### config.mk
export PLATFORM = ihp-sg13g2
export DESIGN_NAME = batalha_naval_core
export DESIGN_NICKNAME = d
export VERILOG_FILES = /design/src/rtl/batalha_naval_core.sv
export SDC_FILE = /design/constraint.sdc
export NUM_CORES = 1
export LEC_CHECK = 0
export BUFFER_PORTS_ARGS = -buffer_cell sg13g2_buf_2
export CELL_PAD_IN_SITES_DETAIL_PLACEMENT = 0
export CELL_PAD_IN_SITES_GLOBAL_PLACEMENT = 2
export CORE_MARGIN = 20
export CORE_UTILIZATION = 35
export DETAILED_ROUTE_END_ITERATION = 10
export PLACE_DENSITY = 0.88
export SLEW_MARGIN = 0
export SYNTH_ARGS = -nofsm -noshare
export SYNTH_HDL_FRONTEND = slang
export SYNTH_SLANG_ARGS = --single-unit
### constraint.sdc
create_clock -name clk -period 2.8 [get_ports clk]
set_input_delay 0.56 -clock clk [delete_from_list [all_inputs] [get_ports clk]]
set_output_delay 0.56 -clock clk [all_outputs]
set_load 0.01 [all_outputs]
### src/rtl/batalha_naval_core.sv
`default_nettype none
// ============================================================================
// Module   : batalha_naval_core
// Summary  : Naval-battle game core. Holds the ship and attack grids and runs
//            the POS -> ATK -> END game flow. Counts shots and hits, detects
//            win or loss, and drives the column-scanned LED matrix and the
//            RGB hit/miss indicator.
// Revision : 1.0 - initial release
// ============================================================================
module batalha_naval_core #(
  parameter int ROWS       = 7,
  parameter int COLS       = 5,
  parameter int SHOT_LIMIT = 15,
  parameter int SCAN_DIV   = 1000,
  localparam int RW        = $clog2(ROWS),
  localparam int CW        = $clog2(COLS),
  localparam int SW        = $clog2(SHOT_LIMIT + 1),
  localparam int HW        = $clog2(ROWS * COLS + 1)
) (
  input  logic                   clk,
  input  logic                   clr,
  input  logic                   confirm,
  input  logic [ROWS*COLS-1:0]   ship_map_in,
  input  logic [RW-1:0]          at_row,
  input  logic [CW-1:0]          at_col,
  output logic [COLS-1:0]        m_col,
  output logic [ROWS-1:0]        m_line,
  output logic                   rgb_r,
  output logic                   rgb_g,
  output logic [1:0]             phase,
  output logic [SW-1:0]          shots,
  output logic [HW-1:0]          hits,
  output logic                   win,
  output logic                   reject
);

  localparam int N  = ROWS * COLS;
  localparam int DW = (SCAN_DIV > 1) ? $clog2(SCAN_DIV) : 1;

  typedef enum logic [1:0] {
    PH_POS = 2'b00,
    PH_ATK = 2'b01,
    PH_END = 2'b10
  } phase_e;

  // Grids are packed [row][col], so the flat bit index is row*COLS+col,
  // which matches the ship_map_in layout directly.
  typedef logic [ROWS-1:0][COLS-1:0] grid_t;

  phase_e           phase_q, phase_d;
  grid_t            ship_q, ship_d;
  grid_t            atk_q, atk_d;
  logic [HW-1:0]    total_q, total_d;
  logic [SW-1:0]    shots_q, shots_d;
  logic [HW-1:0]    hits_q, hits_d;
  logic             win_q, win_d;
  logic             rgb_r_q, rgb_r_d;
  logic             rgb_g_q, rgb_g_d;
  logic             reject_q, reject_d;
  logic             confirm_q, confirm_d;
  logic [DW-1:0]    div_q, div_d;
  logic [CW-1:0]    scan_q, scan_d;
  logic [COLS-1:0]  m_col_q, m_col_d;

  logic             evt;
  logic             in_range;
  logic             cell_shot;
  logic             cell_ship;
  logic [HW-1:0]    map_count;
  grid_t            live_map;
  grid_t            disp;

  assign live_map  = ship_map_in;
  assign evt       = confirm & ~confirm_q;
  assign in_range  = ({1'b0, at_row} < (RW + 1)'(ROWS)) &&
                     ({1'b0, at_col} < (CW + 1)'(COLS));
  // Gate the grid lookups so an out-of-range coordinate never matters.
  assign cell_shot = in_range & atk_q[at_row][at_col];
  assign cell_ship = in_range & ship_q[at_row][at_col];

  // Population count of the preset map, latched as the win target.
  always_comb begin
    map_count = '0;
    for (int i = 0; i < N; i++) begin
      map_count = map_count + HW'(ship_map_in[i]);
    end
  end

  // Game FSM next state: placement, attack bookkeeping, end-of-game clear.
  always_comb begin
    phase_d   = phase_q;
    ship_d    = ship_q;
    atk_d     = atk_q;
    total_d   = total_q;
    shots_d   = shots_q;
    hits_d    = hits_q;
    win_d     = win_q;
    rgb_r_d   = rgb_r_q;
    rgb_g_d   = rgb_g_q;
    reject_d  = 1'b0;
    confirm_d = confirm;
    if (evt) begin
      case (phase_q)
        PH_POS: begin
          if (ship_map_in != '0) begin
            ship_d  = ship_map_in;
            total_d = map_count;
            phase_d = PH_ATK;
          end else begin
            reject_d = 1'b1;
          end
        end
        PH_ATK: begin
          if (!in_range || cell_shot) begin
            reject_d = 1'b1;
          end else begin
            atk_d[at_row][at_col] = 1'b1;
            shots_d = shots_q + SW'(1);
            if (cell_ship) begin
              hits_d  = hits_q + HW'(1);
              rgb_g_d = 1'b1;
              rgb_r_d = 1'b0;
            end else begin
              rgb_r_d = 1'b1;
              rgb_g_d = 1'b0;
            end
            // Win is checked first so a final hit on the last allowed
            // shot still counts as a win.
            if (hits_d == total_q) begin
              phase_d = PH_END;
              win_d   = 1'b1;
              rgb_g_d = 1'b1;
              rgb_r_d = 1'b0;
            end else if (shots_d == SW'(SHOT_LIMIT)) begin
              phase_d = PH_END;
              win_d   = 1'b0;
              rgb_r_d = 1'b1;
              rgb_g_d = 1'b0;
            end
          end
        end
        PH_END: begin
          atk_d   = '0;
          shots_d = '0;
          hits_d  = '0;
          win_d   = 1'b0;
          rgb_r_d = 1'b0;
          rgb_g_d = 1'b0;
          phase_d = PH_POS;
        end
        default: phase_d = PH_POS;
      endcase
    end
  end

  // Column scan: divider wraps every SCAN_DIV cycles and steps the column.
  always_comb begin
    div_d   = div_q;
    scan_d  = scan_q;
    m_col_d = m_col_q;
    if (div_q == DW'(SCAN_DIV - 1)) begin
      div_d = '0;
      if (scan_q == CW'(COLS - 1)) begin
        scan_d  = '0;
        m_col_d = COLS'(1);
      end else begin
        scan_d  = scan_q + CW'(1);
        m_col_d = {m_col_q[COLS-2:0], 1'b0};
      end
    end else begin
      div_d = div_q + DW'(1);
    end
  end

  // State registers; confirm history resets high so a held button is ignored.
  always_ff @(posedge clk) begin
    if (clr) begin
      phase_q   <= PH_POS;
      ship_q    <= '0;
      atk_q     <= '0;
      total_q   <= '0;
      shots_q   <= '0;
      hits_q    <= '0;
      win_q     <= 1'b0;
      rgb_r_q   <= 1'b0;
      rgb_g_q   <= 1'b0;
      reject_q  <= 1'b0;
      confirm_q <= 1'b1;
      div_q     <= '0;
      scan_q    <= '0;
      m_col_q   <= COLS'(1);
    end else begin
      phase_q   <= phase_d;
      ship_q    <= ship_d;
      atk_q     <= atk_d;
      total_q   <= total_d;
      shots_q   <= shots_d;
      hits_q    <= hits_d;
      win_q     <= win_d;
      rgb_r_q   <= rgb_r_d;
      rgb_g_q   <= rgb_g_d;
      reject_q  <= reject_d;
      confirm_q <= confirm_d;
      div_q     <= div_d;
      scan_q    <= scan_d;
      m_col_q   <= m_col_d;
    end
  end

  // Matrix line data: live map while placing, shots while attacking,
  // ships overlaid with shots once the game is over.
  always_comb begin
    case (phase_q)
      PH_POS:  disp = live_map;
      PH_ATK:  disp = atk_q;
      PH_END:  disp = ship_q | atk_q;
      default: disp = '0;
    endcase
    for (int r = 0; r < ROWS; r++) begin
      m_line[r] = disp[r][scan_q];
    end
  end

  assign m_col  = m_col_q;
  assign phase  = phase_q;
  assign shots  = shots_q;
  assign hits   = hits_q;
  assign win    = win_q;
  assign rgb_r  = rgb_r_q;
  assign rgb_g  = rgb_g_q;
  assign reject = reject_q;

endmodule
`default_nettype wire
==> impl_results.md, run 1 <==
- # Post-CTS Setup Buffers: 0
- RSZ-0062 raised after global routing: false
- Clock tree root driver cell: buf_8
- Largest net degree at the start of global routing: 17
- Share of cells above drive strength 1: 9.186%
- Final standard cell count with taps included and fillers excluded: 1339
- Tapcells inserted: 0
- Count of mapped cells out of synthesis: around 1.1k
- Measured slew at the worst slew-check pin: 0.6391 ns
- Max Transition Viols Final: 0
- Primary FF master, synth: dfrbpq_1
- Violated checks: max-fanout violations
- Deepest clock path buffer count: 2
- Max-cap violations: 0
- Number of nets in the layout: ~1.4k
- Internal power of the cells: approximately 3.6 mW
- Initial cell density of the core: 35.71%
- Finish-stage setup viols: 0
- Crit-path most repeated cell: o21ai_1
- Final Wtd Congestion: slightly above 0.5
- Power density over cell area: 273.0 mW/mm2
- I/O pins: 72
- Required time at the worst-slack endpoint: 2.98 ns
- Die extent in y: 248.1 um
- Endpoint class of the critical path: flip-flop
- Portion of the clock cycle consumed by the worst path in the final layout: roughly 93%
- Leakage: 1619 nW
- Slowest stage cell, crit path: nor3_1
- Count of H-tree levels built during CTS: 4
- Final Hold Viols: 0
- Post-Route Skew: 0.004287 ns
- Core Util, Final: 41.11%
- Worst Setup Slack post-DPL: -0.07287 ns
- Synth warn: 1
- Final TNS setup: 0 ns
- Filler Cell Count: 2759
- Data arrival, critical path: 2.77 ns
- Net switching power of the design: 1.174 mW
- Leading cell type in the layout, fill and taps excluded: nand2_1
- Count of state elements after synthesis: 111
- Commonest non-fill, non-tap cells in the layout: nand2_1 (142), a21oi_1 (141), buf_1 (113)
- Part of the power in combinational logic: a little over a quarter
- Full die area: approximately 0.06 mm2
- Number of unique standard cell types used by synthesis: 40
- Syn Std Cell Area: about 0.015 mm2
- Worst hold margin: 0.2867 ns
- Proportion of synthesized chip area in sequential cells: 35.89%
- Fraction of power spent switching nets: ~25%
- Instance count after placement with tap cells included: roughly 1.3k
- Via total after detailed routing: 8125
- Mean routed wirelength per cell: 27.39 um
- Peak per-stage delay on the critical path: 0.21 ns
- Number of nets still failing antenna checks after routing: 0
- Site row count: between 50 and 60
- Initial detailed-routing violation count: 441
- Sequential Area: between 0.005 and 0.006 mm2
- Share of power burned in registers: between 40% and 50%
- Final min period: 2.598 ns
- Global-route wire length before repair: 55970 um
- Total of cells resized after clock tree synthesis: 0
- Placeable core area: 0.04242 mm2
- Width of the chip: 248.1 um
- Highest attainable clock frequency: 384.9 MHz
- Clock transition time at the flip-flop clock pins of the worst setup and hold paths: 0.03 ns
- TritonCTS clock tree: built
- Antenna Cells: 0
- Count of input and output buffers: 71
- Worst skew pair latency: 0.30 ns
- Hold buffer count at CTS: 0
- Critical-path cell list: buf_2 -> buf_1 -> o21ai_1 -> a22oi_1 -> nand2b_1 -> nor3_1 -> o21ai_1 -> a221oi_1 -> buf_1 -> o21ai_1 -> mux2_1 -> and4_2 -> a221oi_1 -> a22oi_1 -> and2_2 -> or3_1 -> a21oi_2
- Final routed wirelength across all metal layers: ~37000 um
- Hpwl dp: 30420 um
- Clock share of power: between 20 and 30%
- Area of the multi-input gates: 0.008544 mm2
- Number of CTS-inserted buffers: 17
- Mean instance size in the synthesized netlist: 13.62 um2
- DRC violations left: 0
- Congestion Overflow GR: 0
- Sinks on the clock net: 111
- Path class of the lowest-slack min-delay path: reg -> reg
- Number of iterations in the first detailed-routing pass: 5
- Run status: complete, but fails checks
- Max_slew headroom: 74.51%
- Crit path kind: in -> reg
- Number of max-fanout violations in the final report: 1
- Critical path launch point type: primary input
- Total routing usage reported by global routing: around 8%
- Area added between synthesis and finish: 15.13%
- VDD IR max: 7891 uV
- Vias per std cell: 6.068
- Post-layout worst setup margin: 0.2018 ns
- Number of antenna violations at the first check in global routing: 0
- Maximum fanout count along the critical path: 5
- Via count of the first global-routing pass: 7975
## routing by layer
layer | vias up | track usage (%) | wire (um)
Metal5 | - | 0 | 43
Metal3 | 183 | 12.88 | 16440
Metal4 | 5 | 0.1349 | 1408
Metal1 | 4247 | - | -
Metal2 | 3690 | 19.57 | 18780
## cells by family after synthesis
| family | share of synthesized area (%) |
|---|---|
| buffers and inverters | 7.665 |
| AOI/OAI and AO/OA | 20.18 |
| muxes | 3.569 |
| xor gates and xnor gates | 6.803 |
| other | 0.04791 |
| and+or+nand+nor | 25.85 |
| DFF | 35.89 |
## cell type report
type / instances / area share, %
Clock buffer: 17 / 4.296
Clock inverter: 1 / 0.03121
Inverter: 38 / 1.217
Multi-Input combinational cell: 860 / 48.99
Sequential cell: 111 / 31.18
Tie cell: 111 / 4.619
Timing Repair Buffer: 201 / 9.674
## per-stage QoR
| stage | area, um2 | power [mW] |
|---|---|---|
| 2_1_floorplan | 15950 | 3.211 |
| 3_3_place_gp | 16690 | 3.448 |
| 3_5_place_dp | 16690 | 3.462 |
| 4_1_cts | 17440 | 4.789 |
| 5_1_grt | 17440 | 5.004 |
| 6_report | 17440 | 4.761 |
## path summary, 6_finish.rpt
path                   from          to  slack (ns)  depth (start not counted)
max          ship_map_in[7]  total_q[5]        0.20                         17
min                atk_q[8]    atk_q[8]        0.29                          2
max reg2reg       ship_q[6]    phase[0]        0.60                         15
min reg2reg        atk_q[8]    atk_q[8]        0.29                          2
## flip-flops by register name, summed over array words and instances, names as in the netlist
signal and cells:
hits 6, scan_q 3, rgb_r 1, total_q 6, rgb_g 1, atk_q 35
div_q 10, confirm_q 1, reject 1, ship_q 35, shots 4, phase 2
win 1, m_col 5
## power by group through the flow
stage,sequential [mW],combinational (mW),clock (mW)
finish,2.21,1.24,1.31
detailed placement,2.23,1.23,0
floorplan,2.22,0.989,0
CTS,2.21,1.23,1.34
global route,2.21,1.39,1.40
global placement,2.23,1.22,0
## synth_stat cells, types with 10 or more instances
cell / n / area (um2)
a22oi_1: 17 / 184.4
and2_1: 20 / 181.4
a21oi_1: 141 / 1279
nor3_1: 39 / 353.8
nor2b_1: 24 / 217.7
buf_8: 10 / 235.9
o21ai_1: 78 / 707.6
nand2b_1: 19 / 172.4
inv_1: 37 / 201.4
nor2_1: 111 / 805.6
nand3b_1: 12 / 152.4
mux2_1: 16 / 290.3
nand4_1: 12 / 130.6
or2_1: 20 / 181.4
nand3_1: 34 / 308.4
xor2_1: 17 / 246.8
a21o_1: 32 / 406.4
a221oi_1: 28 / 406.4
xnor2_1: 54 / 783.8
nand2_1: 142 / 1031
dfrbpq_1: 111 / 5438
buf_1: 79 / 573.4
## critical path: cells and delay by family
kind	cells	cell delay [ns]
buf+inv	3	0.36
compound gates	8	0.92
mux	1	0.17
simple gates	5	0.75
No activity file was read; power rests on OpenSTA's default activity.
==> run 2: changes to the inputs <==
--- a/config.mk
+++ b/config.mk
@@ -5,12 +5,12 @@
 export SDC_FILE = /design/constraint.sdc
 export NUM_CORES = 1
 export LEC_CHECK = 0
-export BUFFER_PORTS_ARGS = -buffer_cell sg13g2_buf_2
 export CELL_PAD_IN_SITES_DETAIL_PLACEMENT = 0
 export CELL_PAD_IN_SITES_GLOBAL_PLACEMENT = 2
 export CORE_MARGIN = 20
-export CORE_UTILIZATION = 35
+export CORE_UTILIZATION = 37
 export DETAILED_ROUTE_END_ITERATION = 10
+export DONT_BUFFER_PORTS = 1
 export PLACE_DENSITY = 0.88
 export SLEW_MARGIN = 0
 export SYNTH_ARGS = -nofsm -noshare
==> run 2 against run 1 <==
The run still ends with max-fanout violations unresolved. Hold slack lost 0.0016 ns. Register-to-register slack barely moved. Combinational power shrank 11%. Worst setup slack better by 0.13 ns. Clock power barely moved. Wire length decreased by 1.6%. Cell area fell by 6.9%. Clock skew is 0.0022 ns higher. Critical path type is now reg -> out. Critical endpoint is now m_line[4].
==> impl_results.md, run 2 (synthesis gave the netlist of run 1 again) <==
- Total routing usage reported by global routing: 8.199%
- Count of H-tree levels built during CTS: 4
- Part of the power in combinational logic: 23.8%
- Worst skew pair latency: approximately 0.3 ns
- Top delay family on crit path: compound AO/OA/AOI/OAI gates
- Count of input and output buffers: 0
- Critical-path cell list: buf_1 -> buf_1 -> buf_1 -> nand2b_1 -> a21oi_1 -> nor3_1 -> a21o_1 -> a221oi_1 -> o21ai_1
- Number of nets in the layout: 1247
- Critical path launch point type: flip-flop
- Vias per std cell: approximately 6.4
- Highest attainable clock frequency: between 400 and 500 MHz
- Full die area: ~0.059 mm2
- Internal power of the cells: 3.528 mW
- Final Hold Viols: 0
- Die extent in y: ~240 um
- Violated checks: max-fanout violations
- Largest net degree at the start of global routing: 63
- Mean routed wirelength per cell: 30.03 um
- VDD IR max: about 4800 uV
- RSZ-0062 raised after global routing: false
- Clock tree root driver cell: buf_8
- Initial detailed-routing violation count: 446
- Final standard cell count with taps included and fillers excluded: 1202
- Data arrival, critical path: 1.90 ns
- Number of CTS-inserted buffers: 17
- Max_slew headroom: 76.29%
- Leakage: 1509 nW
- Leading cell type in the layout, fill and taps excluded: nand2_1
- Total of cells resized after clock tree synthesis: 0
- Final min period: 2.464 ns
- Path class of the lowest-slack min-delay path: reg -> reg
- Filler Cell Count: ~2.6k
- Max Transition Viols Final: 0
- Setup slack of the worst register-to-register path: 0.60 ns
- Net switching power of the design: 1.104 mW
- Buffers and inverters on the worst path: 3
- Commonest non-fill, non-tap cells in the layout: nand2_1 (142), a21oi_1 (141), nor2_1 (111), dfrbpq_1 (111), tiehi (111)
- Measured slew at the worst slew-check pin: 0.5945 ns
- Maximum fanout count along the critical path: 8
- Deepest clock path buffer count: 2
- TritonCTS clock tree: built
- I/O pins: 72
- Share of power burned in registers: a little under half
- Required time at the worst-slack endpoint: approximately 2.2 ns
- Area of the multi-input gates: approximately 0.0085 mm2
- Core Util, Final: 40.87%
- Congestion Overflow GR: 0
- Sequential Area: roughly 0.0054 mm2
- Max-cap violations: 0
- Number of iterations in the first detailed-routing pass: 4
- Peak per-stage delay on the critical path: between 0.2 and 0.3 ns
- Via total after detailed routing: 7648
- Finish-stage setup viols: 0
- Tapcells inserted: 0
- Registers with the most flip-flops: atk_q (35), ship_q (35), div_q (10)
- Portion of the clock cycle consumed by the worst path in the final layout: 87.98%
- Number of nets still failing antenna checks after routing: 0
- Hpwl dp: 29300 um
- Hold buffer count at CTS: 0
- Clock share of power: 28.5%
- Number of antenna violations at the first check in global routing: 0
- Fraction of power spent switching nets: 23.83%
- Clock transition time at the flip-flop clock pins of the worst setup and hold paths: 0.03 ns
- Endpoint class of the critical path: output port
- Final routed wirelength across all metal layers: between 30000 and 40000 um
- Width of the chip: 242.4 um
- Power density over cell area: 285.5 mW/mm2
- Site row count: 52
- Area added between synthesis and finish: 7.149%
- Placeable core area: 0.03972 mm2
- Run status: complete, but fails checks
- Share of cells above drive strength 1: 3.328%
- Initial cell density of the core: 38.14%
- Sinks on the clock net: 111
- Via count of the first global-routing pass: 7599
- Number of max-fanout violations in the final report: 1
- # Post-CTS Setup Buffers: 0
- Antenna Cells: 0
- Global-route wire length before repair: 54380 um
- Instance count after placement with tap cells included: between 1k and 1.5k
- DRC violations left: 0
- Final Wtd Congestion: approximately 0.53
- Crit-path most repeated cell: buf_1
- Post-Route Skew: approximately 0.0064 ns
- Crit path kind: reg -> out
- Slowest stage cell, crit path: a221oi_1
- Final TNS setup: 0 ns
run 2: cell count changes in the layout (fill, tap and decap cells not counted), sizes merged:
cell	before	now
buf	218	81
run 2: layer usage:
| metal | vias to the layer above | global-route usage, % | wire length, um |
|---|---|---|---|
| Metal1 | 3955 | - | - |
| Metal2 | 3500 | 19.72 | 18110 |
| Metal3 | 193 | 13.63 | 16550 |
| Metal4 | 0 | 0.07437 | 1442 |
| Metal5 | - | 0 | 0 |
run 2: layout make-up:
cell class	count	area share [%]
Clock buffer	17	4.616
Clock inverter	1	0.03353
Inverter	38	1.308
Multi-Input combinational cell	860	52.63
Sequential cell	111	33.50
Tie cell	111	4.963
Timing Repair Buffer	64	2.951
run 2: metrics by stage:
| stage | instance area [um2] | setup WS (ns) | total power, mW | hold slack, ns |
|---|---|---|---|---|
| floorplan | 15950 | 0.1477 | 3.211 | 0.2616 |
| global placement | 15480 | 0.05414 | 3.320 | 0.2804 |
| detailed placement | 15480 | 0.05371 | 3.329 | 0.2810 |
| CTS | 16230 | 0.3243 | 4.654 | 0.2901 |
| global route | 16230 | 0.1647 | 4.845 | 0.3193 |
| finish | 16230 | 0.3365 | 4.634 | 0.2851 |
run 2: worst reg2reg max path, delay by kind of cell (launching register included):
family | cells | stage delay, ns
xor+xnor | 1 | 0.10
compound gates | 5 | 0.67
flops | 1 | 0.21
simple gates | 6 | 0.65
buf+inv | 1 | 0.18
mux | 2 | 0.28
run 2: final timing paths:
check,cells after the start,from,endpoint
hold / removal,2,atk_q[8],atk_q[8]
setup / recovery,9,scan_q[0],m_line[4]
hold reg to reg,2,atk_q[8],atk_q[8]
setup reg to reg,15,ship_q[6],phase[0]
run 2: power groups by stage:
stage / combinational (mW) / clock [mW] / sequential (mW)
CTS: 1.10 / 1.34 / 2.21
global route: 1.23 / 1.40 / 2.22
finish: 1.10 / 1.32 / 2.21
floorplan: 0.989 / 0 / 2.22
global placement: 1.09 / 0 / 2.23
detailed placement: 1.10 / 0 / 2.23
==> run 3: changes to the inputs <==
--- a/config.mk
+++ b/config.mk
@@ -8,10 +8,10 @@
 export CELL_PAD_IN_SITES_DETAIL_PLACEMENT = 0
 export CELL_PAD_IN_SITES_GLOBAL_PLACEMENT = 2
 export CORE_MARGIN = 20
-export CORE_UTILIZATION = 37
+export CORE_UTILIZATION = 41
 export DETAILED_ROUTE_END_ITERATION = 10
 export DONT_BUFFER_PORTS = 1
-export PLACE_DENSITY = 0.88
+export PLACE_DENSITY = 0.92
 export SLEW_MARGIN = 0
 export SYNTH_ARGS = -nofsm -noshare
 export SYNTH_HDL_FRONTEND = slang
==> constraint.sdc (replaced) <==
create_clock -name clk -period 2.4 [get_ports clk]
set_input_delay 0.48 -clock clk [delete_from_list [all_inputs] [get_ports clk]]
set_output_delay 0.48 -clock clk [all_outputs]
set_load 0.01 [all_outputs]
==> run 3 against run 2 <==
The run still ends with max-fanout violations unresolved. Core utilization is 5.8 points higher. Worst setup slack worse by 0.21 ns. Total power is 21% higher. Clock power is 16% higher. Non-clock buffer count is 71 higher. Global-route usage is 0.63 points higher. Die area is 8.2% lower. First-iteration DRC count is 2.2% higher. Largest cell class unchanged. Highest routed layer is now Metal5.
==> impl_results.md, run 3 (synthesis gave the netlist of run 1 again) <==
- Launching point of the worst reg2reg path: ship_q[1]
- Final Wtd Congestion: about 0.54
- Required time at the worst-slack endpoint: 2.59 ns
- Portion of the clock cycle consumed by the worst path in the final layout: 94.86%
- Final standard cell area without fillers: about 0.017 mm2
- Worst hold path startpoint: clr
- Area of the multi-input gates: approximately 0.0086 mm2
- Vias per std cell: between 6 and 7
- Placed cell areas: 0.01612 mm2
- Number of nets in the layout: 1318
- Number of antenna violations at the first check in global routing: 0
- Final Hold Viols: 0
- Max_slew headroom: 70.49%
- Clock transition time at the flip-flop clock pins of the worst setup and hold paths: 0.03 ns
- Via count of the first global-routing pass: slightly below 8k
- Path class of the lowest-slack min-delay path: in -> reg
- Core Util, Final: 46.63%
- Initial detailed-routing violation count: approximately 460
- Number of nets still failing antenna checks after routing: 0
- Via total after detailed routing: 7939
- Violated checks: max-fanout violations
- Leakage: 1271 nW
- Tapcells inserted: 0
- Total routing usage reported by global routing: between 8 and 9%
- Worst hold path depth: 1
- Capturing point of the worst reg2reg path: phase[1]
- Power density over cell area: 330.4 mW/mm2
- Share of cells above drive strength 1: 5.970%
- Critical path launch point type: primary input
- TritonCTS clock tree: built
- Measured slew at the worst slew-check pin: 0.7399 ns
- Sinks on the clock net: 111
- Top delay family on crit path: compound AO/OA/AOI/OAI gates
- Maximum fanout count along the critical path: 5
- Buffers and inverters on the worst path: 1
- Highest attainable clock frequency: 439.2 MHz
- Congestion Overflow GR: 0
- Clock tree root driver cell: buf_8
- Post-Route Skew: roughly 0.0066 ns
- Registers with the most flip-flops: atk_q (35), ship_q (35), div_q (10)
- Placeable core area: 0.03629 mm2
- Layer with the highest usage: Metal2
- Antenna Cells: 0
- Final min period: roughly 2.3 ns
- Metal4 routing resource usage after global routing: 0.4275%
- Number of iterations in the first detailed-routing pass: 4
- Worst skew pair latency: roughly 0.31 ns
- Reg2reg path depth: 15
- Number of max-fanout violations in the final report: 1
- Slowest stage cell, crit path: mux2_2
- Initial cell density of the core: 41.75%
- Area added between synthesis and finish: 11.68%
- Fraction of Metal2 tracks used by global routing: 21.39%
- Filler Cell Count: 2234
- Leading cell type in the layout, fill and taps excluded: nand2_1
- RSZ-0062 raised after global routing: true
- Worst min-delay path endpoint: total_q[5]
- Peak per-stage delay on the critical path: between 0.2 and 0.25 ns
- Max Transition Viols Final: 0
- Count of H-tree levels built during CTS: 4
- Site row count: 50
- Data arrival, critical path: 2.46 ns
- Count of input and output buffers: 0
- Hpwl dp: 29030 um
- Number of CTS-inserted buffers: 17
- Setup slack of the worst register-to-register path: 0.30 ns
- Mean routed wirelength per cell: 28.14 um
- Crit path kind: in -> reg
- Die extent in y: 232.2 um
- Critical-path cell list: xnor2_1 -> mux2_2 -> a21o_1 -> a221oi_1 -> xnor2_1 -> buf_1 -> nand2b_1 -> a21o_2 -> mux2_2 -> a21o_1 -> a21oi_1 -> a21oi_2 -> and2_2 -> or3_1 -> a21oi_2
- Run status: complete, but fails checks
- Max-cap violations: 0
- GR Metal3 Demand/Resource: 14.30%
- I/O pins: 72
- Full die area: 0.05393 mm2
- Final routed wirelength across all metal layers: 35830 um
- Endpoint class of the critical path: flip-flop
- Final TNS setup: 0 ns
- Finish-stage setup viols: 0
- DRC violations left: 0
- VDD IR max: around 18000 uV
- Global-route wire length before repair: approximately 55000 um
- Commonest non-fill, non-tap cells in the layout: nand2_1 (142), a21oi_1 (139), dfrbpq_1 (111), tiehi (111), nor2_1 (107)
- Deepest clock path buffer count: 2
- Largest net degree at the start of global routing: between 60 and 70
- Sequential Area: ~0.0054 mm2
- Width of the chip: around 230 um
-- run 3: through the flow --
stage	worst slack [ns]	hold slack (ns)	cells	power [mW]
2_1_floorplan	-0.1153	0.2616	1222	3.780
3_3_place_gp	-0.1595	0.2778	1254	4.025
3_5_place_dp	-0.2300	0.2789	1254	4.049
4_1_cts	0.09706	0.2521	1272	5.580
5_1_grt	-0.02690	0.2456	1273	5.839
6_report	0.1234	0.2319	1273	5.590
-- run 3: layout make-up --
cell class / count / share of cell area [%]
Inverter: 38 / 1.255
Clock inverter: 1 / 0.03217
Timing Repair Buffer: 135 / 6.509
Clock buffer: 17 / 4.429
Sequential cell: 111 / 32.14
Tie cell: 111 / 4.761
Multi-Input combinational cell: 860 / 50.87
-- run 3: metal layers --
layer | part of all wire (%) | wire length, um
Metal5 | 0.011 | 4
Metal4 | 4.0 | 1447
Metal3 | 46 | 16310
Metal2 | 50 | 18060
-- run 3: where the power goes --
part	internal (mW)	total, mW	switching, mW
logic	0.699	1.48	0.778
registers	2.55	2.58	0.0270
clock network	1.00	1.53	0.531
total	4.25	5.59	1.34
-- run 3: how the worst max path moves through the flow --
stage	from	cells after the start	end	slack, ns
3_5_place_dp	ship_map_in[27]	15	total_q[5]	-0.23
6_report	ship_map_in[23]	15	total_q[5]	0.12
3_3_place_gp	ship_map_in[27]	15	total_q[5]	-0.16
5_1_grt	ship_map_in[7]	17	total_q[5]	-0.03
4_1_cts	ship_map_in[27]	15	total_q[5]	0.1
2_1_floorplan	ship_map_in[9]	16	total_q[5]	-0.12
-- run 3: repair_timing --
item | CTS | global route
resized for setup | 0 | 6
setup buffers | 0 | 1
endpoints found under the setup margin | 0 | 9
hold buffers | 0 | 0
